### src/rtl/blit_sequencer.sv
// Rectangle-copy sequencer: READ/LATCH/WRITE per pixel (3 cycles, 2 if skipped), +1 DONE cycle; WRITE
// holds fb_addr/fb_data until fb_ready. Optional colour-key skip under BLIT_TRANSPARENCY_EN.
module blit_sequencer #(
  parameter int ADDR_W   = 16,
  parameter int PIX_W    = 8,
  parameter int DIM_W    = 8,
  parameter int FB_WIDTH = 320
) (
  input  logic              clock,
  input  logic              reset,
  input  logic              cmd_valid,
  output logic              cmd_ready,
  input  logic [ADDR_W-1:0] cmd_src,
  input  logic [ADDR_W-1:0] cmd_dst,
  input  logic [DIM_W-1:0]  cmd_w,
  input  logic [DIM_W-1:0]  cmd_h,
  input  logic [PIX_W-1:0]  cmd_key,
  output logic              spr_rd,
  output logic [ADDR_W-1:0] spr_addr,
  input  logic [PIX_W-1:0]  spr_data,
  output logic              fb_we,
  output logic [ADDR_W-1:0] fb_addr,
  output logic [PIX_W-1:0]  fb_data,
  input  logic              fb_ready,
  output logic              busy,
  output logic              done
);

  typedef enum logic [2:0] {IDLE, READ, LATCH, WRITE, DONE} state_t;

  state_t             state, state_nxt;
  logic [DIM_W-1:0]   w_q, h_q, col, row;
  logic [ADDR_W-1:0]  src_ptr, row_base;
  logic [PIX_W-1:0]   pix;
  logic               skip, last_col, last_pix, advance, empty_cmd;

`ifdef BLIT_TRANSPARENCY_EN
  logic [PIX_W-1:0]   key_q;
  assign skip = (spr_data == key_q);
`else
  logic unused_key;
  assign unused_key = ^cmd_key;
  assign skip = 1'b0;
`endif

  assign empty_cmd = (cmd_w == '0) || (cmd_h == '0);
  assign last_col  = (col == w_q - DIM_W'(1));
  assign last_pix  = last_col && (row == h_q - DIM_W'(1));
  assign advance   = ((state == WRITE) && fb_ready) || ((state == LATCH) && skip);

  always_ff @(posedge clock or negedge reset) begin
    if (!reset) state <= IDLE;
    else        state <= state_nxt;
  end

  always_comb begin
    state_nxt = state;
    case (state)
      IDLE:    if (cmd_valid) state_nxt = empty_cmd ? DONE : READ;
      READ:    state_nxt = LATCH;
      LATCH:   if (skip) state_nxt = last_pix ? DONE : READ;
               else      state_nxt = WRITE;
      WRITE:   if (fb_ready) state_nxt = last_pix ? DONE : READ;
      DONE:    state_nxt = IDLE;
      default: state_nxt = IDLE;
    endcase
  end

  always_comb begin
    cmd_ready = (state == IDLE);
    spr_rd    = (state == READ);
    fb_we     = (state == WRITE);
    busy      = (state != IDLE);
    done      = (state == DONE);
  end

  // Walk pointers; all address arithmetic wraps silently at 2^ADDR_W.
  always_ff @(posedge clock or negedge reset) begin
    if (!reset) begin
      w_q      <= '0;
      h_q      <= '0;
      col      <= '0;
      row      <= '0;
      src_ptr  <= '0;
      row_base <= '0;
      pix      <= '0;
`ifdef BLIT_TRANSPARENCY_EN
      key_q    <= '0;
`endif
    end else begin
      if (state == IDLE && cmd_valid) begin
        w_q      <= cmd_w;
        h_q      <= cmd_h;
        col      <= '0;
        row      <= '0;
        src_ptr  <= cmd_src;
        row_base <= cmd_dst;
`ifdef BLIT_TRANSPARENCY_EN
        key_q    <= cmd_key;
`endif
      end
      if (state == LATCH) pix <= spr_data;
      if (advance) begin
        src_ptr <= src_ptr + ADDR_W'(1);
        if (last_col) begin
          col      <= '0;
          row      <= row + DIM_W'(1);
          row_base <= row_base + ADDR_W'(FB_WIDTH);
        end else begin
          col <= col + DIM_W'(1);
        end
      end
    end
  end

  assign spr_addr = src_ptr;
  assign fb_addr  = row_base + ADDR_W'(col);
  assign fb_data  = pix;

endmodule

### config.mk
export PLATFORM = ihp-sg13g2
export DESIGN_NAME = blit_sequencer
export DESIGN_NICKNAME = d
export VERILOG_FILES = /design/src/rtl/blit_sequencer.sv
export SDC_FILE = /design/constraint.sdc
export NUM_CORES = 1
export LEC_CHECK = 0
export BUFFER_PORTS_ARGS = -buffer_cell sg13g2_buf_2
export CAP_MARGIN = 20
export CORE_UTILIZATION = 32
export CTS_CLUSTER_DIAMETER = 150
export DETAILED_ROUTE_END_ITERATION = 8
export PLACE_DENSITY_LB_ADDON = 0.3
export SLEW_MARGIN = 20
export SYNTH_ARGS = -nofsm -noshare
export SYNTH_HDL_FRONTEND = slang
export SYNTH_SLANG_ARGS = --single-unit
### constraint.sdc
create_clock -name clock -period 2.49 [get_ports clock]
set_input_delay 0.498 -clock clock [delete_from_list [all_inputs] [get_ports clock]]
set_output_delay 0.498 -clock clock [all_outputs]
set_load 0.01 [all_outputs]
== Yosys cells after proc, flatten, opt, wreduce, memory -nomap -nowiden ==
Cells that the tools add are included.

* Reductions and logical operators: 10
* Muxes and demuxes: 16
* Eq/ne operators: 8
* $add $sub $neg: 7

{| class="wikitable"
|+ Operator list
! kind !! count
|-
| $mux 16 || 5
|-
| $mux 8 || 6
|-
| $add 16x1->16 const B || 1
|-
| $add 16x8->16 || 1
|-
| $add 16x9->16 const B || 1
|-
| $add 8x1->8 const B || 2
|-
| $eq 8x8->1 || 2
|-
| $logic_not 8->1 || 2
|-
| $sub 8x1->8 const B || 2
|-
| $mux 3 || 4
|-
| $pmux 3 s4 || 1
|-
| $eq 3x2->1 const B || 2
|-
| $eq 3x1->1 const B || 1
|-
| $eq 3x3->1 const B || 1
|-
| $logic_and 1x1->1 || 3
|-
| $logic_not 3->1 || 1
|-
| $reduce_bool 3->1 || 1
|-
| $ne 2x1->1 const B || 1
|-
| $ne 2x2->1 const B || 1
|-
| $reduce_and 2->1 || 1
|-
| $reduce_bool 2->1 || 1
|-
| $logic_or 1x1->1 || 1
|}

* Output and inout bits: 45
* Input bits: 68
* Logic and storage cells: 49
* Bits in registers: 75

== Logic depth before layout (Yosys ltp) ==
Gate-level depths: netlist of run 1.

* Word-level depth: 6
* Mapped depth: 10

== Worst setup path after synthesis of run 1 ==
Ideal clock, no wire load.

* Path type: reg-to-output
* From: register col[0]
* To: output port fb_addr[11]
* Required time: 1.992 ns
* Cell stages (with the launch flop): 9
* Buffers on the path: 2
* Arrival: 1.169 ns
* Path slack: 0.823 ns
* Cell sequence: dfrbpq_1 -> buf_4 -> nand3_1 -> a221oi_1 -> a221oi_1 -> buf_1 -> o21ai_1 -> nand4_1 -> xnor2_1

* Word-level cells in the longest chain between the ends: 1

{| class="wikitable"
|+ RTL lines
! item !! line !! text
|-
| from (decl) || 32 || <nowiki>logic [DIM_W-1:0] w_q, h_q, col, row;</nowiki>
|-
| from (signal assigned) || 110 || <nowiki>col <= col + DIM_W'(1);</nowiki>
|-
| $add 16x8->16 || 117 || <nowiki>assign fb_addr = row_base + ADDR_W'(col);</nowiki>
|-
| to (decl) || 22 || <nowiki>output logic [ADDR_W-1:0] fb_addr,</nowiki>
|}

Every way passes these cells.

== Worst setup path after layout of run 1 ==
* From: register col[0]
* To: output port fb_addr[15]

Same word-level chain as after synthesis.

==> results of run 1 <==
worst paths after layout:
kind	endpoint	slack, ps	cells past startpoint
setup reg to reg	row[2]	570	8
max in group asynchronous	row_base[14]	1490	3
hold / removal	fb_data[5]	310	1
min in group asynchronous	spr_addr[15]	480	1
hold reg to reg	fb_data[5]	310	1
setup / recovery	fb_addr[15]	170	7
per-stage QoR:
stage                     cells  power [mW]  area [µm²]  hold WS, ps
after floorplan             572        4.39        8980          304
after global placement      670        4.96        9670          298
after detailed placement    670        5.04        9670          310
after CTS                   692        6.46       10400          321
after global routing        692        6.80       10400          330
final                       692        6.41       10400          315
power breakdown:
part	switching [mW]	internal (mW)	total, mW
logic	1.17	1.01	2.18
clock network	0.415	0.967	1.38
registers	0.436	2.41	2.84
total	2.02	4.39	6.41
final cells by class:
type	count	area, µm²	share of cell area [%]
Inverter	37	203	1.94
Clock buffer	17	749	7.17
Clock inverter	5	27.2	0.260
Timing Repair Buffer	147	1260	12.0
Sequential cell	75	3670	35.2
Multi-Input combinational cell	411	4540	43.4
sequential cells by signal, summed over array words and instances, names as in the netlist:
name,count
row,8
fb_data,8
w_q,8
row_base,16
h_q,8
state,3
spr_addr,16
col,8
synth_stat cells (all sizes together):
library cell  instances  share of area (%)
dfrbpq               75                 41
nand2                39                3.2
a21o                  6               0.85
buf                  49                6.3
nor3                 12                1.3
nor2b                 9               0.91
nand3b                4               0.57
o21ai                42                4.2
nand2b                8               0.81
nor4                 22                3.2
and3                  4               0.57
nand3                24                2.4
xor2                 10                1.6
inv                  37                2.3
or3                   8                1.1
a221oi               21                3.4
xnor2                29                4.7
nand4                23                2.8
and4                  6                1.0
or2                  10                1.1
a21oi                23                2.3
or4                   7                1.2
mux2                 35                7.1
nor2                 39                3.2
and2                 24                2.4
a22oi                 6               0.72
worst reg2reg max path: stages, from the launching register on:
cell and delay, ps:
dfrbpq_1 240, or4_1 320, o21ai_1 140, nand4_1 160
a21oi_1 290, buf_1 200, buf_1 180, and4_1 190
or3_1 80
layer usage:
layer   GRT usage (%)  vias to the layer above  part of all wire [%]
Metal3           11.0                       99                    45
Metal5              0                        -                     0
Metal2           16.3                     2123                    51
Metal4          0.464                        0                   3.4
Metal1              -                     2312                     -
cell families (layout without fill, tap and decap cells):
logic type	Yosys count	count (layout)
xor gates and xnor gates	39	39
and+or+nand+nor	239	239
muxes	35	35
AOI/OAI and AO/OA	98	98
buffers and inverters	86	206
DFF	75	75
cell usage in the layout (no fill, tap or decap), types with 9 or more instances in the layout:
master and count:
nor4_1 18, a21oi_1 23, nand2_1 39, a221oi_1 21, xnor2_1 29, nand4_1 23
nor2b_1 9, buf_1 43, nor3_1 11, xor2_1 10, buf_16 16, and2_1 24
nor2_1 39, dfrbpq_1 75, o21ai_1 42, buf_2 104, mux2_1 34, inv_1 41
nand3_1 24
==> reports/qor.txt, run 1 <==
Vias/cell: 6.55
Global Route Usage Sum: 6.79%
root buffer cell: buf_8
DRC viols: 0
setup bufs post-CTS: 0
Clock H-tree levels: 4
Layout area overhead: 16.4%
fmax: 0.432 GHz
number of global-route vias before repair: 4671
failing checks: max-fanout violations
share of layout cells above drive strength 1: 19.5%
register area share after synthesis: 40.9%
hold_buf cts: 0
CP max stage delay: 410 ps
setup violators final: 0
largest net degree at the start of global routing: 17
port buffer count: 104
mux contribution to synthesized area: 7.09%
HP Start: fb_data[5]
Tcrit/Tclk final: 93.0%
total core area: 27200 µm²
Buf/Inv on CP: 1
Initial Util: 33.1%
CP max stage cell: a221oi_1
initial antenna violation count: 0
Metal4 Wirelength: 685 µm
# Taps: 0
num rows: 43
Pleak: 1100 nW
PwrDens: 613 nW/µm²
Clock Latency Late Sink: 300 ps
CTS tree: done
drt wl/cell: 29.4 µm
antenna viol nets, final: 0
Top delay family on crit path: compound AO/OA/AOI/OAI gates
xor/xnor share of the synthesized area: 6.30%
Die H: 203 µm
Critical Path AT: 1820 ps
Critical Path RT: 1990 ps
final WL: 20300 µm
skew final: 3.66 ps
first drt pass iteration count: 6
Fillers: 1733
final core occ: 38.5%
crit path kind: reg2out
clk slew on worst S/H paths: 30 ps
compound-cell area share of the yosys netlist: 11.5%
Max IR drop VDD: 0.00758 V
clock sinks: 75
max-fanout violation count: 1
Final WS setup: 174 ps
Slew @ Worst Pin: 549 ps
post-synth net total: 640
clock tree buffer depth: 2
Ports: 113
worst-path cell chain: a21oi_1 > nor3_1 > a221oi_1 > nor3_1 > o21ai_1 > xnor2_1 > buf_2
crit start category: flop
die area: 41000 µm²
r2r startpoint: w_q[1]
Synth cell types: 37
first-pass GRT wire length: 31900 µm
RSZ-0062 raised after global routing: no
hpwl dp: 16200 µm
Metal3 wire len: 9250 µm
Metal2 WL: 10400 µm
largest family of logic cells by synthesized area: simple AND/OR/NAND/NOR gates
Mapped Area: 8980 µm²
hold crit path type: reg2reg
DIE WIDTH: 203 µm
status: finished with violations
Slew Viols, Final: 0
crit-path max FO: 5
gpl congestion: 0.561
cell mode on critical path: nor3_1
layout net count: 757
CP endpoint kind: output port
Inserted Clock Buffers: 17
yosys warns: 1
post-CTS sizing: 0
simple-gate area share of the yosys netlist: 25.6%
max cap viols: 0
grt total ovfl: 0
Setup TNS: 0 ps
FF+latch count, synth: 75
drt first-iter violations: 232
ANT cells: 0
Place WS: 470 ps
routed vias: 4534
Synth Instances: 572
syn avg cell area: 15.7 µm²
final hold viol count: 0
min Tclk post-route: 2320 ps
relative slew slack: 78.1%
CP startpoint: col[0]
Note: power is estimated with default switching activity, not from simulation.
==> run 2, diff against run 1 <==
--- a/config.mk
+++ b/config.mk
@@ -11,6 +11,7 @@
 export CTS_CLUSTER_DIAMETER = 150
 export DETAILED_ROUTE_END_ITERATION = 8
 export PLACE_DENSITY_LB_ADDON = 0.3
+export SETUP_SLACK_MARGIN = 0.3
 export SLEW_MARGIN = 20
 export SYNTH_ARGS = -nofsm -noshare
 export SYNTH_HDL_FRONTEND = slang
==> run 2 against run 1 <==
Compared with the run above: the run still ends with max-fanout violations unresolved; global-route usage barely moved; register-to-register slack about the same; critical path type unchanged; clock power hardly changed.
==> reports/qor.txt, run 2 (synthesis gave the netlist of run 1 again) <==
fmax: 0.477 GHz (was 0.432 GHz)
Clock H-tree levels: 4 (unchanged)
port buffer count: 104 (unchanged)
first drt pass iteration count: 4 (was 6)
antenna viol nets, final: 0 (unchanged)
Slew @ Worst Pin: 538 ps (was 549 ps)
max-fanout violation count: 1 (unchanged)
relative slew slack: 78.5% (was 78.1%)
Inserted Clock Buffers: 17 (unchanged)
RSZ-0062 raised after global routing: yes (was no)
DIE WIDTH: 203 µm (unchanged)
failing checks: max-fanout violations (unchanged)
final WL: 20400 µm (was 20300 µm)
Vias/cell: 6.52 (was 6.55)
Global Route Usage Sum: 6.81% (was 6.79%)
grt total ovfl: 0 (unchanged)
clock sinks: 75 (unchanged)
most frequent cells in the layout: 108 x buf_2, 67 x dfrbpq_1, 47 x buf_1 (was 104 x buf_2, 75 x dfrbpq_1, 43 x buf_1)
crit-path max FO: 4 (was 5)
PwrDens: 612 nW/µm² (was 613 nW/µm²)
root buffer cell: buf_8 (unchanged)
max cap viols: 0 (unchanged)
largest net degree at the start of global routing: 17 (unchanged)
clock tree buffer depth: 2 (unchanged)
drt wl/cell: 29.1 µm (was 29.4 µm)
Slew Viols, Final: 0 (unchanged)
Critical Path AT: 1600 ps (was 1820 ps)
share of layout cells above drive strength 1: 21.8% (was 19.5%)
number of global-route vias before repair: 4681 (was 4671)
setup slack, reg-to-reg: 570 ps (about the same)
CTS tree: done (unchanged)
die area: 41000 µm² (unchanged)
gpl congestion: 0.561 (unchanged)
Clock Latency Late Sink: 300 ps (about the same)
total core area: 27200 µm² (unchanged)
Tcrit/Tclk final: 84.2% (was 93.0%)
status: finished with violations (unchanged)
DRC viols: 0 (unchanged)
num rows: 43 (unchanged)
hold crit path type: reg2reg (unchanged)
crit start category: flop (unchanged)
final hold viol count: 0 (unchanged)
Max IR drop VDD: 0.0132 V (was 0.00758 V)
ANT cells: 0 (unchanged)
total power draw: 6.47 mW (was 6.41 mW)
skew final: 3.15 ps (was 3.66 ps)
# Taps: 0 (unchanged)
Initial Util: 33.1% (unchanged)
commonest non-fill, non-tap cell in the layout: buf_2 (unchanged)
crit path kind: reg2out (unchanged)
routed vias: 4573 (was 4534)
min Tclk post-route: 2100 ps (was 2320 ps)
CP endpoint kind: output port (unchanged)
clk slew on worst S/H paths: 30 ps (about the same)
Die H: 203 µm (unchanged)
hpwl dp: 16200 µm (unchanged)
Setup TNS: 0 ps (unchanged)
Ports: 113 (unchanged)
Pleak: 1100 nW (about the same)
drt first-iter violations: 259 (was 232)
Layout area overhead: 17.7% (was 16.4%)
Critical Path RT: 1990 ps (about the same)
setup violators final: 0 (unchanged)
layout net count: 766 (was 757)
initial antenna violation count: 0 (unchanged)
first-pass GRT wire length: 32000 µm (was 31900 µm)
run 2: cell types whose count changed in the layout (fill, tap and decap cells not counted), moves of 2 or more:
cell	change
dfrbpq_1	-8
buf_1	+4
buf_2	+4
dfrbpq_2	+8
nand2_2	+2
nand2_1	-2
run 2: where the power goes:
group          switching, mW  internal [mW]  total [mW]
logic                   1.19           1.05        2.23
registers              0.434           2.42        2.85
clock network          0.413          0.966        1.38
total                   2.03           4.43        6.47
run 2: layout make-up:
| class | instances | area (µm²) |
|---|---|---|
| fillers | 1732 | 16600 |
| multi-input cells | 411 | 4560 |
| flip-flops and latches | 75 | 3690 |
| repair buffers | 156 | 1340 |
| clock buffers | 17 | 749 |
| inverters | 37 | 203 |
| clock inverters | 5 | 27.2 |
run 2: path summary, 6_finish.rpt:
| check | startpoint | end | depth (start not counted) |
|---|---|---|---|
| hold / removal | fb_data[5] | fb_data[5] | 1 |
| setup reg to reg | w_q[1] | row[2] | 8 |
| max in group asynchronous | reset | row_base[14] | 3 |
| min in group asynchronous | reset | spr_addr[15] | 1 |
| setup / recovery | row_base[1] | fb_addr[11] | 9 |
| hold reg to reg | fb_data[5] | fb_data[5] | 1 |
run 2: worst max-delay path, cell delays in order, from the launching register on:
cell and delay (ps):
dfrbpq_2 210, nand3_1 120, a221oi_1 160, a221oi_1 70
buf_2 140, o21ai_1 100, buf_2 100, nand4_1 130
xnor2_1 160, buf_2 120
run 2: what timing repair did:
action                                  4_1_cts  5_1_grt
endpoints found under the setup margin       11       10
pin swaps                                     3        6
setup buffers                                 4        5
gates resized for setup                       1       13
hold buffers                                  0        0
run 2: routing by layer:
layer   wire length (µm)  share of wire [%]  track usage, %
Metal5                 0                  0               0
Metal4               895                4.4           0.421
Metal3              9290                 45            11.0
Metal2             10200                 50            16.4
run 2: metrics by stage:
stage	worst slack [ps]	instances	hold WS, ps	cell area [µm²]	utilization, %
2_1_floorplan	823	572	304	8980	-
3_3_place_gp	537	670	298	9670	35.6
3_5_place_dp	470	670	310	9670	35.6
4_1_cts	302	696	321	10500	38.6
5_1_grt	269	701	330	10600	38.9
6_report	393	701	315	10600	38.9
